[config.mk]
export PLATFORM = asap7
export DESIGN_NAME = alu_share_arbiter
export DESIGN_NICKNAME = d
export VERILOG_FILES = /design/src/rtl/alu_share_arbiter.sv
export SDC_FILE = /design/constraint.sdc
export NUM_CORES = 1
export LEC_CHECK = 0
export BUFFER_PORTS_ARGS = -buffer_cell BUFx4_ASAP7_75t_R
export CAP_MARGIN = 20
export CORE_UTILIZATION = 44
export CORNER = TC
export DETAILED_ROUTE_END_ITERATION = 12
export GPL_TIMING_DRIVEN = 0
export PLACE_DENSITY = 0.84
export SLEW_MARGIN = 10
export SYNTH_ARGS = -nofsm -noshare
export SYNTH_HDL_FRONTEND = slang
export SYNTH_SLANG_ARGS = --single-unit
[constraint.sdc]
# times in ps, capacitances in fF
create_clock -name clk -period 315 [get_ports clk]
set_input_delay 63 -clock clk [delete_from_list [all_inputs] [get_ports clk]]
set_output_delay 63 -clock clk [all_outputs]
set_load 3 [all_outputs]
[src/rtl/alu_share_arbiter.sv]
// -----------------------------------------------------------------------------
// alu_share_arbiter
//
// Shares one single-cycle ALU between two requesters. A granted request has its
// op/operands registered onto the ALU inputs (ISSUE). The ALU result is captured
// at the end of ISSUE and returned to the granted requester over a valid/ready
// response channel (RESP). Only one transaction is in flight at a time.
//
// Configuration macro:
//   ALU_ARB_ROUND_ROBIN_EN  defined   -> simultaneous requests alternate
//                           undefined -> fixed priority, requester 0 wins
//
// Ports:
//   clk, rst                    clock (rising edge), async active-high reset
//   reqN_valid / reqN_ready     request handshake (ready is combinational,
//                               only in IDLE, only for the granted requester)
//   reqN_op, reqN_a, reqN_b     operation code and operands
//   respN_valid / respN_ready   response handshake
//   respN_result                captured ALU result (same value on both ports)
//   alu_operation, alu_a, alu_b registered drive to the shared ALU
//   alu_result                  combinational ALU output
//   busy                        high whenever the FSM is not in IDLE
// -----------------------------------------------------------------------------
module alu_share_arbiter #(
    parameter int XLEN = 32,
    parameter int OPW  = 4
) (
    input  logic            clk,
    input  logic            rst,

    input  logic            req0_valid,
    output logic            req0_ready,
    input  logic [OPW-1:0]  req0_op,
    input  logic [XLEN-1:0] req0_a,
    input  logic [XLEN-1:0] req0_b,

    input  logic            req1_valid,
    output logic            req1_ready,
    input  logic [OPW-1:0]  req1_op,
    input  logic [XLEN-1:0] req1_a,
    input  logic [XLEN-1:0] req1_b,

    output logic            resp0_valid,
    input  logic            resp0_ready,
    output logic [XLEN-1:0] resp0_result,

    output logic            resp1_valid,
    input  logic            resp1_ready,
    output logic [XLEN-1:0] resp1_result,

    output logic [OPW-1:0]  alu_operation,
    output logic [XLEN-1:0] alu_a,
    output logic [XLEN-1:0] alu_b,
    input  logic [XLEN-1:0] alu_result,

    output logic            busy
);

    localparam logic [1:0] ST_IDLE  = 2'd0;
    localparam logic [1:0] ST_ISSUE = 2'd1;
    localparam logic [1:0] ST_RESP  = 2'd2;

    logic [1:0]      state_q,  state_d;
    logic            grant_q,  grant_d;   // index of the requester being served
    logic [OPW-1:0]  alu_op_q, alu_op_d;
    logic [XLEN-1:0] alu_a_q,  alu_a_d;
    logic [XLEN-1:0] alu_b_q,  alu_b_d;
    logic [XLEN-1:0] result_q, result_d;

    logic            grant_any;           // a grant happens this cycle
    logic            grant_idx;           // which requester wins it

    // ---------------------------------------------------------------------
    // Arbitration
    // ---------------------------------------------------------------------
`ifdef ALU_ARB_ROUND_ROBIN_EN
    // rr_q names the requester that wins the next tie; it always points at
    // the requester that was not granted most recently.
    logic rr_q, rr_d;

    always_comb begin
        grant_idx = (req0_valid && req1_valid) ? rr_q : req1_valid;
    end

    always_comb begin
        rr_d = rr_q;
        if (grant_any) begin
            rr_d = ~grant_idx;
        end
    end

    always_ff @(posedge clk or posedge rst) begin
        if (rst) begin
            rr_q <= 1'b0;
        end else begin
            rr_q <= rr_d;
        end
    end
`else
    // Fixed priority: requester 1 is chosen only when requester 0 is idle.
    always_comb begin
        grant_idx = req1_valid && !req0_valid;
    end
`endif

    assign grant_any  = (state_q == ST_IDLE) && (req0_valid || req1_valid);
    assign req0_ready = grant_any && !grant_idx;
    assign req1_ready = grant_any &&  grant_idx;

    // ---------------------------------------------------------------------
    // Next-state logic
    // ---------------------------------------------------------------------
    always_comb begin
        // NOTE: every variable gets a hold value first so no path can infer a latch.
        state_d  = state_q;
        grant_d  = grant_q;
        alu_op_d = alu_op_q;
        alu_a_d  = alu_a_q;
        alu_b_d  = alu_b_q;
        result_d = result_q;

        case (state_q)
            ST_IDLE: begin
                if (grant_any) begin
                    state_d  = ST_ISSUE;
                    grant_d  = grant_idx;
                    alu_op_d = grant_idx ? req1_op : req0_op;
                    alu_a_d  = grant_idx ? req1_a  : req0_a;
                    alu_b_d  = grant_idx ? req1_b  : req0_b;
                end
            end
            ST_ISSUE: begin
                // ALU inputs have been stable for the whole cycle; sample it.
                result_d = alu_result;
                state_d  = ST_RESP;
            end
            ST_RESP: begin
                if (grant_q ? resp1_ready : resp0_ready) begin
                    state_d = ST_IDLE;
                end
            end
            default: begin
                state_d = ST_IDLE;
            end
        endcase
    end

    // ---------------------------------------------------------------------
    // State registers
    // ---------------------------------------------------------------------
    always_ff @(posedge clk or posedge rst) begin
        // NOTE: datapath registers are reset too, because the ALU inputs and the
        // result are visible on ports and must read 0 out of reset.
        if (rst) begin
            state_q  <= ST_IDLE;
            grant_q  <= 1'b0;
            alu_op_q <= '0;
            alu_a_q  <= '0;
            alu_b_q  <= '0;
            result_q <= '0;
        end else begin
            // NOTE: non-blocking assignments so every flop samples pre-edge values.
            state_q  <= state_d;
            grant_q  <= grant_d;
            alu_op_q <= alu_op_d;
            alu_a_q  <= alu_a_d;
            alu_b_q  <= alu_b_d;
            result_q <= result_d;
        end
    end

    // ---------------------------------------------------------------------
    // Outputs
    // ---------------------------------------------------------------------
    assign alu_operation = alu_op_q;
    assign alu_a         = alu_a_q;
    assign alu_b         = alu_b_q;

    assign resp0_valid   = (state_q == ST_RESP) && !grant_q;
    assign resp1_valid   = (state_q == ST_RESP) &&  grant_q;
    assign resp0_result  = result_q;
    assign resp1_result  = result_q;

    assign busy          = (state_q != ST_IDLE);

endmodule

==> flow_metrics.py, run 1 <==
metrics = {
    "setup_path": {
        "critical_path_arrival_ps": 239,
        "worstPathMaxFanout": 4,
        "crit_buf_inv": 2,
        "crit_required_ps": 252,
        "cp-end-kind": "primary output",
        "cp_cell_sequence": "BUFx3, AND2x2, AND3x1, BUFx4",
        "slowest_stage": "DFFASRHQNx1",
        "path_class": "reg2out",
        "cp_top_family": "flip-flops",
        "cpPeakStageDelay_ps": 67,
        "crit_path_start_kind": "flop",
    },
    "route": {
        "m4WireLength_um": 373,
        "avgRoutedWirePerCell_um": 2.07,
        "first_pass_iters": 4,
        "ant_nets": 0,
        "vias": 7477,
        "top_layer": "M5",
        "dr_wl_m3_um": 1100,
        "drt_iter0_markers": 71,
        "drc": 0,
        "drt-total-wl_um": 2440,
        "vias_per_cell": 6.34,
        "wl_m2_um": 777,
    },
    "timing": {
        "tightest_slew_ps": 123,
        "fmax_mhz": 3310,
        "finClkSkew_ps": 4.07,
        "post-route-period-util_pct": 95.8,
        "setup_viol": 0,
        "maxSlewHeadroom_pct": 61.6,
        "rsz0062_at_grt": "false",
        "setup_tns_ps": 0,
        "period_needed_ps": 302,
        "fin_hold_ws_ps": 25.4,
        "final_hold_viol_count": 0,
        "drv_slew": 0,
    },
    "outcome": {
        "status": "finished clean",
    },
    "synthesis": {
        "yosys.area.top_type": "DFFASRHQNx1",
        "synthDistinctLibCells": 16,
        "seq_area_frac_synth_pct": 42.8,
        "synth_cells": 646,
        "netlist_area_um2": 91.2,
        "synth.ff_latch_count": 103,
        "yosys.area.top_type_share_pct": 42.8,
        "synth_flop_cell": "DFFASRHQNx1",
        "yosys-top-cells-count": "INVx1 (106), DFFASRHQNx1 (103), OA21x2 (101)",
        "avgSynthCellArea_um2": 0.141,
        "yosys_warnings": 1,
        "synth.most_common_cell": "INVx1",
        "synthTopCellsByArea": "DFFASRHQNx1 (43%), OA31x2 (16%), OA21x2 (11%), AND3x1 (6.9%), OR2x2 (6.6%)",
        "async_flop_share_pct": 100,
    },
    "die": {
        "rows": 53,
        "floorplan.initialDensity_pct": 44.4,
        "io_pins": 311,
        "floorplan.die.height_um": 16.4,
        "die-area_um2": 269,
        "fp.coreArea_um2": 206,
        "die-width_um": 16.4,
    },
    "place": {
        "dpl-instance-area_um2": 131,
        "place.gp.congestion": 0.569,
        "dp_hpwl_um": 2010,
        "placed_cells": 1164,
        "numPortBuffers": 308,
    },
    "grt": {
        "grt_first_pass_wirelength_um": 3740,
        "grt_pass1_vias": 7258,
        "grt_usage_pct": 11.0,
        "grt-ovfl-total": 0,
        "grt_max_degree": 39,
    },
    "min_path": {
        "hold_class": "in2async",
    },
    "finish": {
        "fin_area_um2": 133,
        "final_cell_count_no_fill": 1179,
        "area_delta_synth_final_pct": 45.3,
        "final_nets": 1242,
        "antennaDiodeCount": 0,
        "drive_above_1_share_pct": 61.0,
    },
    "run": {
        "maxCapViolations": 0,
    },
    "clocking": {
        "cts_sinks": 103,
        "hold_buffers": 0,
        "tritoncts": "built",
        "cts_max_path_buffers": 2,
        "clk_pin_slew_ps": 30,
        "clk_latency_ps": 66,
        "cts-root-buf": "BUFx4",
        "htreeDepth": 3,
        "cts_buffers": 9,
    },
    "power": {
        "fin_total_pwr_w": 0.00274,
        "p_leak_nw": 101,
        "power.density_nw_per_um2": 20700,
        "vdd_ir_drop_max_mv": 5.88,
    },
}
-- what timing repair did --
action / 4_1_cts / 5_1_grt
setup buffers: 1 / 0
endpoints found under the setup margin: 3 / 0
gates resized for setup: 1 / 0
-- report_power, final --
part / total (W) / internal (W) / leakage, nW / switching (W)
Clock: 0.000213 / 0.0000849 / 2.07 / 0.000128
Sequential: 0.000750 / 0.000693 / 19.2 / 0.0000567
Combinational: 0.00178 / 0.000970 / 79.7 / 0.000806
-- final timing paths --
| path | startpoint | end | slack [ps] | depth (start not counted) |
|---|---|---|---|---|
| worst min-delay path | rst | alu_b[11] | 25 | 2 |
| min in group clk | resp0_ready | state_q[1] | 29 | 3 |
| worst max register to register | state_q[1] | alu_a[27] | 17 | 8 |
| worst min register to register | resp0_result[7] | resp0_result[7] | 73 | 2 |
| max in group asynchronous | rst | alu_a[8] | 200 | 3 |
| worst max-delay path | state_q[1] | req1_ready | 13 | 4 |
-- through the flow --
step	util, %	setup slack, ps
after floorplan	-	66.9
after global placement	63.3	20.4
after detailed placement	63.7	20.5
after CTS	64.5	10.6
after global routing	64.5	4.72
final	64.5	13.2
-- registers in the layout (all words and copies together) (netlist names) --
signal,flops
alu_a,32
grant_q,1
alu_b,32
state_q,2
alu_operation,4
resp0_result,32
-- metal layers --
metal | up-vias | global-route usage [%]
M6 | 0 | 0
M2 | 3924 | 22.2
M7 | - | 0
M5 | 0 | 5.12
M3 | 554 | 21.2
M1 | 2833 | -
M4 | 166 | 5.92
-- cells by family (layout without fill, tap and decap cells) --
family	after synthesis	in the layout	synth area share, %
compound gates	173	173	28.1
buf+inv	193	518	12.2
flops	103	103	42.8
other cells	1	103	0.0480
simple gates	176	176	16.9
-- cell usage in the layout, fill, tap and decap left out --
cell type | netlist | routed
TIEHIx1 | 1 | 103
INVx1 | 106 | 104
OA21x2 | 101 | 101
BUFx3 | 5 | 6
NOR2x1 | 1 | 1
AO21x1 | 2 | 2
BUFx6f | 1 | 1
INVx3 | 0 | 3
OR3x1 | 32 | 32
BUFx2 | 80 | 79
INVx4 | 0 | 1
AND2x2 | 2 | 2
INVx5 | 0 | 1
BUFx10 | 0 | 1
BUFx4 | 0 | 317
AND3x1 | 72 | 72
OAI21x1 | 2 | 2
OA31x2 | 68 | 68
DFFASRHQNx1 | 103 | 103
BUFx16f | 0 | 2
INVx2 | 1 | 2
OR2x2 | 69 | 69
BUFx8 | 0 | 1
-- cell type report --
type | count | area (um^2)
inverter | 107 | 4.74
tap | 106 | 3.09
buffer | 84 | 6.27
clock inverter | 4 | 0.335
timing repair buffer | 311 | 32.2
sequential | 103 | 39.0
multi-input combinational | 349 | 41.0
clock buffer | 12 | 1.37
fill | 1058 | 73.0
tie | 103 | 4.51
Power figures use the tool's default switching activity.
==> run 2: changes to the inputs <==
Settings changed: ABC_AREA set to 1, PLACE_DENSITY 0.84 to 0.83.
==> flow_metrics.py, run 2 <==
metrics = {
    "finish": {
        "final_cell_mix": "BUFx4 (318), INVx1 (170), AOI21x1 (168)",
        "finalCoreUtilization_pct": 65.3,
        "final_nets": 1314,
        "fillers": 1137,
        "area_delta_synth_final_pct": 45.2,
        "drive_above_1_share_pct": 36.9,
        "layout.cells.most_common": "BUFx4",
        "antennaDiodeCount": 0,
        "fin_area_um2": 136,
    },
    "synthesis": {
        "synth_cells": 713,
        "seq_area_frac_synth_pct": 41.8,
        "yosys.area.top_type": "DFFASRHQNx1",
        "yosys.area.top_type_share_pct": 41.8,
        "synth_flop_cell": "DFFASRHQNx1",
        "async_flop_share_pct": 100,
        "yosys-top-cells-count": "INVx1 (172), AOI21x1 (168), OAI21x1 (138)",
        "synthDistinctLibCells": 20,
        "yosys_warnings": 1,
        "netlist_area_um2": 93.4,
        "synthTopCellsByArea": "DFFASRHQNx1 (42%), AOI21x1 (21%), OAI21x1 (17%), INVx1 (8.1%), BUFx2 (5.0%)",
        "synth.ff_latch_count": 103,
        "synth.most_common_cell": "INVx1",
        "avgSynthCellArea_um2": 0.131,
    },
    "setup_path": {
        "critical_path_arrival_ps": 241,
        "crit_path_start_kind": "input pin",
        "path_class": "in2out",
        "crit_required_ps": 252,
        "worstPathMaxFanout": 10,
        "cp-end-kind": "primary output",
    },
    "grt": {
        "grt_max_degree": 37,
        "grt_pass1_vias": 7439,
        "grt_usage_pct": 11.0,
        "grt-ovfl-total": 0,
        "grt_first_pass_wirelength_um": 3890,
    },
    "power": {
        "p_leak_nw": 101,
        "power.density_nw_per_um2": 19700,
        "vdd_ir_drop_max_mv": 6.51,
    },
    "outcome": {
        "status": "finished clean",
    },
    "timing": {
        "period_needed_ps": 304,
        "fmax_mhz": 3290,
        "drv_slew": 0,
        "finClkSkew_ps": 3.86,
        "setup_viol": 0,
        "setup_tns_ps": 0,
        "final_hold_viol_count": 0,
        "setup_slack_ps": 11.3,
        "tightest_slew_ps": 124,
        "rsz0062_at_grt": "false",
        "post-route-period-util_pct": 96.4,
        "maxSlewHeadroom_pct": 61.2,
    },
    "place": {
        "numPortBuffers": 309,
        "pre_cts_ws_ps": 10.4,
        "dp_hpwl_um": 2040,
        "dpl-instance-area_um2": 133,
        "place.gp.congestion": 0.562,
    },
    "clocking": {
        "clk_latency_ps": 66,
        "cts_buffers": 9,
        "cts_sinks": 103,
        "clk_pin_slew_ps": 32,
        "cts-root-buf": "BUFx4",
        "hold_buffers": 0,
        "cts_max_path_buffers": 2,
        "htreeDepth": 3,
        "tritoncts": "built",
    },
    "die": {
        "rows": 53,
        "floorplan.initialDensity_pct": 44.9,
        "die-area_um2": 275,
        "fp.coreArea_um2": 208,
        "die-width_um": 16.6,
        "floorplan.die.height_um": 16.6,
        "io_pins": 311,
    },
    "route": {
        "drc": 0,
        "vias": 7615,
        "first_pass_iters": 4,
        "drt_iter0_markers": 90,
        "vias_per_cell": 6.09,
        "ant_nets": 0,
        "avgRoutedWirePerCell_um": 1.95,
        "drt-total-wl_um": 2440,
    },
    "min_path": {
        "hold_class": "in2reg",
    },
    "run": {
        "maxCapViolations": 0,
    },
}
-- run 2: critical path: stages --
cell	delay, ps
BUFx3	23
INVx3	13
NAND2x1	33
BUFx2	52
NOR2x1	20
BUFx4	32
-- run 2: final timing paths --
path	start	end	slack, ps	cells after the start
hold / removal	alu_result[31]	resp0_result[31]	17	3
min in group asynchronous	rst	resp0_result[16]	23	2
hold reg to reg	resp0_result[8]	resp0_result[8]	56	1
setup reg to reg	state_q[1]	resp0_result[15]	62	7
max in group asynchronous	rst	alu_b[1]	193	3
setup / recovery	req0_valid	req1_ready	11	6
-- run 2: timing repair --
item | 4_1_cts | 5_1_grt
gates cloned | 0 | 0
setup endpoints to repair | 2 | 1
setup buffers | 1 | 4
pin swaps | 0 | 1
hold endpoints to repair | 0 | 0
resized for setup | 2 | 1
-- run 2: layout make-up --
cell class | instances | area, um^2 | area share (%)
tie | 103 | 4.51 | 3.32
buffer | 83 | 6.82 | 5.03
clock buffer | 12 | 1.50 | 1.11
inverter | 174 | 7.70 | 5.68
tap | 106 | 3.09 | 2.28
sequential | 103 | 39.0 | 28.8
clock inverter | 4 | 0.612 | 0.451
multi-input combinational | 350 | 39.7 | 29.3
timing repair buffer | 316 | 32.6 | 24.0
-- run 2: logic make-up after synthesis --
kind of cell,synth area share (%)
other,0.0468
buffers and inverters,15.7
AOI/OAI and AO/OA,38.4
and+or+nand+nor,4.09
DFF,41.8
-- run 2: report_power, final --
group / leakage (nW) / total (W) / switching, W / internal [W]
clock network: 2.43 / 0.000233 / 0.000136 / 0.0000970
registers: 19.5 / 0.000765 / 0.0000826 / 0.000682
logic: 78.9 / 0.00167 / 0.000937 / 0.000732
total: 101 / 0.00267 / 0.00116 / 0.00151
-- run 2: metrics by stage --
step	hold WS (ps)	power, W	cells
finish	17.3	0.00267	1251
global route	12.4	0.00277	1251
CTS	14.9	0.00267	1247
detailed placement	58.1	0.00245	1232
global placement	57.4	0.00243	1230
floorplan	56.0	0.00184	815
-- run 2: layer usage --
metal	global-route usage (%)	part of all wire, %	up-vias	wire [um]
M3	20.0	45	573	1090
M5	3.29	4.6	0	113
M2	23.3	34	3966	833
M7	0	0	-	0
M4	7.79	17	133	405
M1	-	-	2943	-
M6	0	0	0	0
==> run 3: changes to the inputs <==
Settings changed: CORE_UTILIZATION 44 to 45, CTS_CLUSTER_DIAMETER set to 30, PLACE_DENSITY 0.83 to 0.85.
==> flow_metrics.py, run 3 (same netlist as run 2, synthesis figures left out) <==
metrics = {
    "outcome": {
        "status": "finished clean",
    },
    "grt": {
        "grt_pass1_vias": 7545,
        "grt-ovfl-total": 0,
        "grt_first_pass_wirelength_um": 3750,
        "grt_usage_pct": 11.0,
        "grt_max_degree": 41,
    },
    "setup_path": {
        "worstReg2RegEnd": "alu_a[31]",
        "path_class": "in2out",
        "critical_path_arrival_ps": 237,
        "crit_required_ps": 252,
        "cp-end-kind": "primary output",
        "worstPathMaxFanout": 10,
        "r2r-start": "state_q[1]",
        "r2r_cells": 7,
        "crit_path_start_kind": "input pin",
        "worst-r2r-setup-slack_ps": 47,
    },
    "power": {
        "p_int_w": 0.00149,
        "vdd_ir_drop_max_mv": 5.92,
        "p_leak_nw": 101,
        "clkPwrFrac_pct": 7.9,
        "p_seq_share_pct": 29.0,
        "swShare_pct": 43.6,
        "p_sw_w": 0.00115,
        "power.density_nw_per_um2": 19400,
        "p_comb_share_pct": 63.1,
    },
    "clocking": {
        "cts_buffers": 9,
        "htreeDepth": 3,
        "clk_latency_ps": 65,
        "tritoncts": "built",
        "cts_sinks": 103,
        "cts-root-buf": "BUFx4",
        "clk_pin_slew_ps": 33,
        "cts_max_path_buffers": 2,
    },
    "route": {
        "dr_wl_m3_um": 1070,
        "m4WireLength_um": 434,
        "top_layer": "M5",
        "wl_m2_um": 772,
        "drc": 0,
        "first_pass_iters": 3,
        "vias_per_cell": 6.03,
        "vias": 7542,
        "avgRoutedWirePerCell_um": 1.91,
        "drt-total-wl_um": 2390,
        "drt_iter0_markers": 72,
        "ant_nets": 0,
    },
    "place": {
        "numPortBuffers": 309,
        "place.gp.congestion": 0.560,
        "dp_hpwl_um": 2020,
        "placed_cells": 1233,
    },
    "die": {
        "io_pins": 311,
        "floorplan.initialDensity_pct": 45.5,
        "fp.coreArea_um2": 206,
        "rows": 53,
        "die-area_um2": 269,
        "floorplan.die.height_um": 16.4,
        "die-width_um": 16.4,
    },
    "timing": {
        "tightest_slew_ps": 71.8,
        "post-route-period-util_pct": 95.2,
        "maxSlewHeadroom_pct": 77.6,
        "setup_viol": 0,
        "setup_tns_ps": 0,
        "finClkSkew_ps": 4.02,
        "fmax_mhz": 3340,
        "period_needed_ps": 300,
        "rsz0062_at_grt": "false",
        "final_hold_viol_count": 0,
        "drv_slew": 0,
    },
    "finish": {
        "area_delta_synth_final_pct": 45.4,
        "final_cell_mix": "BUFx4 (318), INVx1 (170), AOI21x1 (168)",
        "layout.cells.most_common": "BUFx4",
        "antennaDiodeCount": 0,
        "fillers": 1119,
        "drive_above_1_share_pct": 36.9,
        "final_nets": 1315,
        "final_cell_count_no_fill": 1251,
    },
    "min_path": {
        "hp-start": "alu_result[1]",
        "hold_class": "in2reg",
        "hold_path_end": "resp0_result[1]",
        "hold-path-cell-count": 3,
    },
    "run": {
        "maxCapViolations": 0,
    },
}
run 3: changes by cell type in the layout (fill, tap and decap cells not counted):
cell     delta
INVx4       +1
INVx6       +1
BUFx24      +2
BUFx16f     -1
BUFx10      -2
INVx5       -1
run 3: how the worst max path moves through the flow:
stage | startpoint | to | slack, ps | cells after the start
after floorplan | state_q[0] | req1_ready | 49 | 5
after global placement | req0_valid | req1_ready | 18 | 6
after detailed placement | req0_valid | req1_ready | 15 | 6
after CTS | state_q[1] | req1_ready | 2 | 4
after global routing | req0_valid | req1_ready | 5 | 6
final | req0_valid | req1_ready | 15 | 6
run 3: power groups by stage:
stage          sequential (W)  clock [W]  combinational [W]
3_3_place_gp         0.000779          0            0.00165
4_1_cts              0.000766   0.000213            0.00167
2_1_floorplan        0.000773          0            0.00106
6_report             0.000765   0.000209            0.00167
3_5_place_dp         0.000783          0            0.00167
5_1_grt              0.000775   0.000224            0.00175
run 3: metrics by stage:
stage | setup slack (ps) | utilization, % | hold WS, ps | total power [W] | cell area (um^2)
2_1_floorplan | 49.2 | - | 56.0 | 0.00184 | 97.9
3_3_place_gp | 18.1 | 64.5 | 57.4 | 0.00243 | 133
3_5_place_dp | 14.7 | 65.1 | 58.0 | 0.00245 | 134
4_1_cts | 2.34 | 65.9 | 14.7 | 0.00265 | 136
5_1_grt | 4.92 | 66.1 | 10.5 | 0.00274 | 136
6_report | 15.2 | 66.1 | 16.5 | 0.00264 | 136
run 3: critical path: stages:
cell     delay [ps]
BUFx3            21
INVx3            12
NAND2x1          31
BUFx2            50
NOR2x1           21
BUFx4            32
run 3: layer usage:
metal  vias up  track usage, %
M2        3931            23.0
M4         118            7.34
M7           -               0
M1        2944               -
M6           0               0
M5           0            3.23
M3         549            20.8
run 3: timing repair:
item                                    4_1_cts  5_1_grt
pin swaps                                     0        1
gates cloned                                  0        0
endpoints found under the setup margin        2        1
setup buffers                                 1        4
hold buffers                                  0        0
resized for setup                             2        1
run 3: area by class of cell:
type	count	area [um^2]	area share [%]
sequential	103	39.0	28.7
tap	106	3.09	2.27
buffer	83	6.82	5.02
clock buffer	10	1.09	0.805
multi-input combinational	350	39.7	29.2
timing repair buffer	317	33.2	24.4
inverter	174	7.70	5.67
tie	103	4.51	3.32
clock inverter	5	0.714	0.526
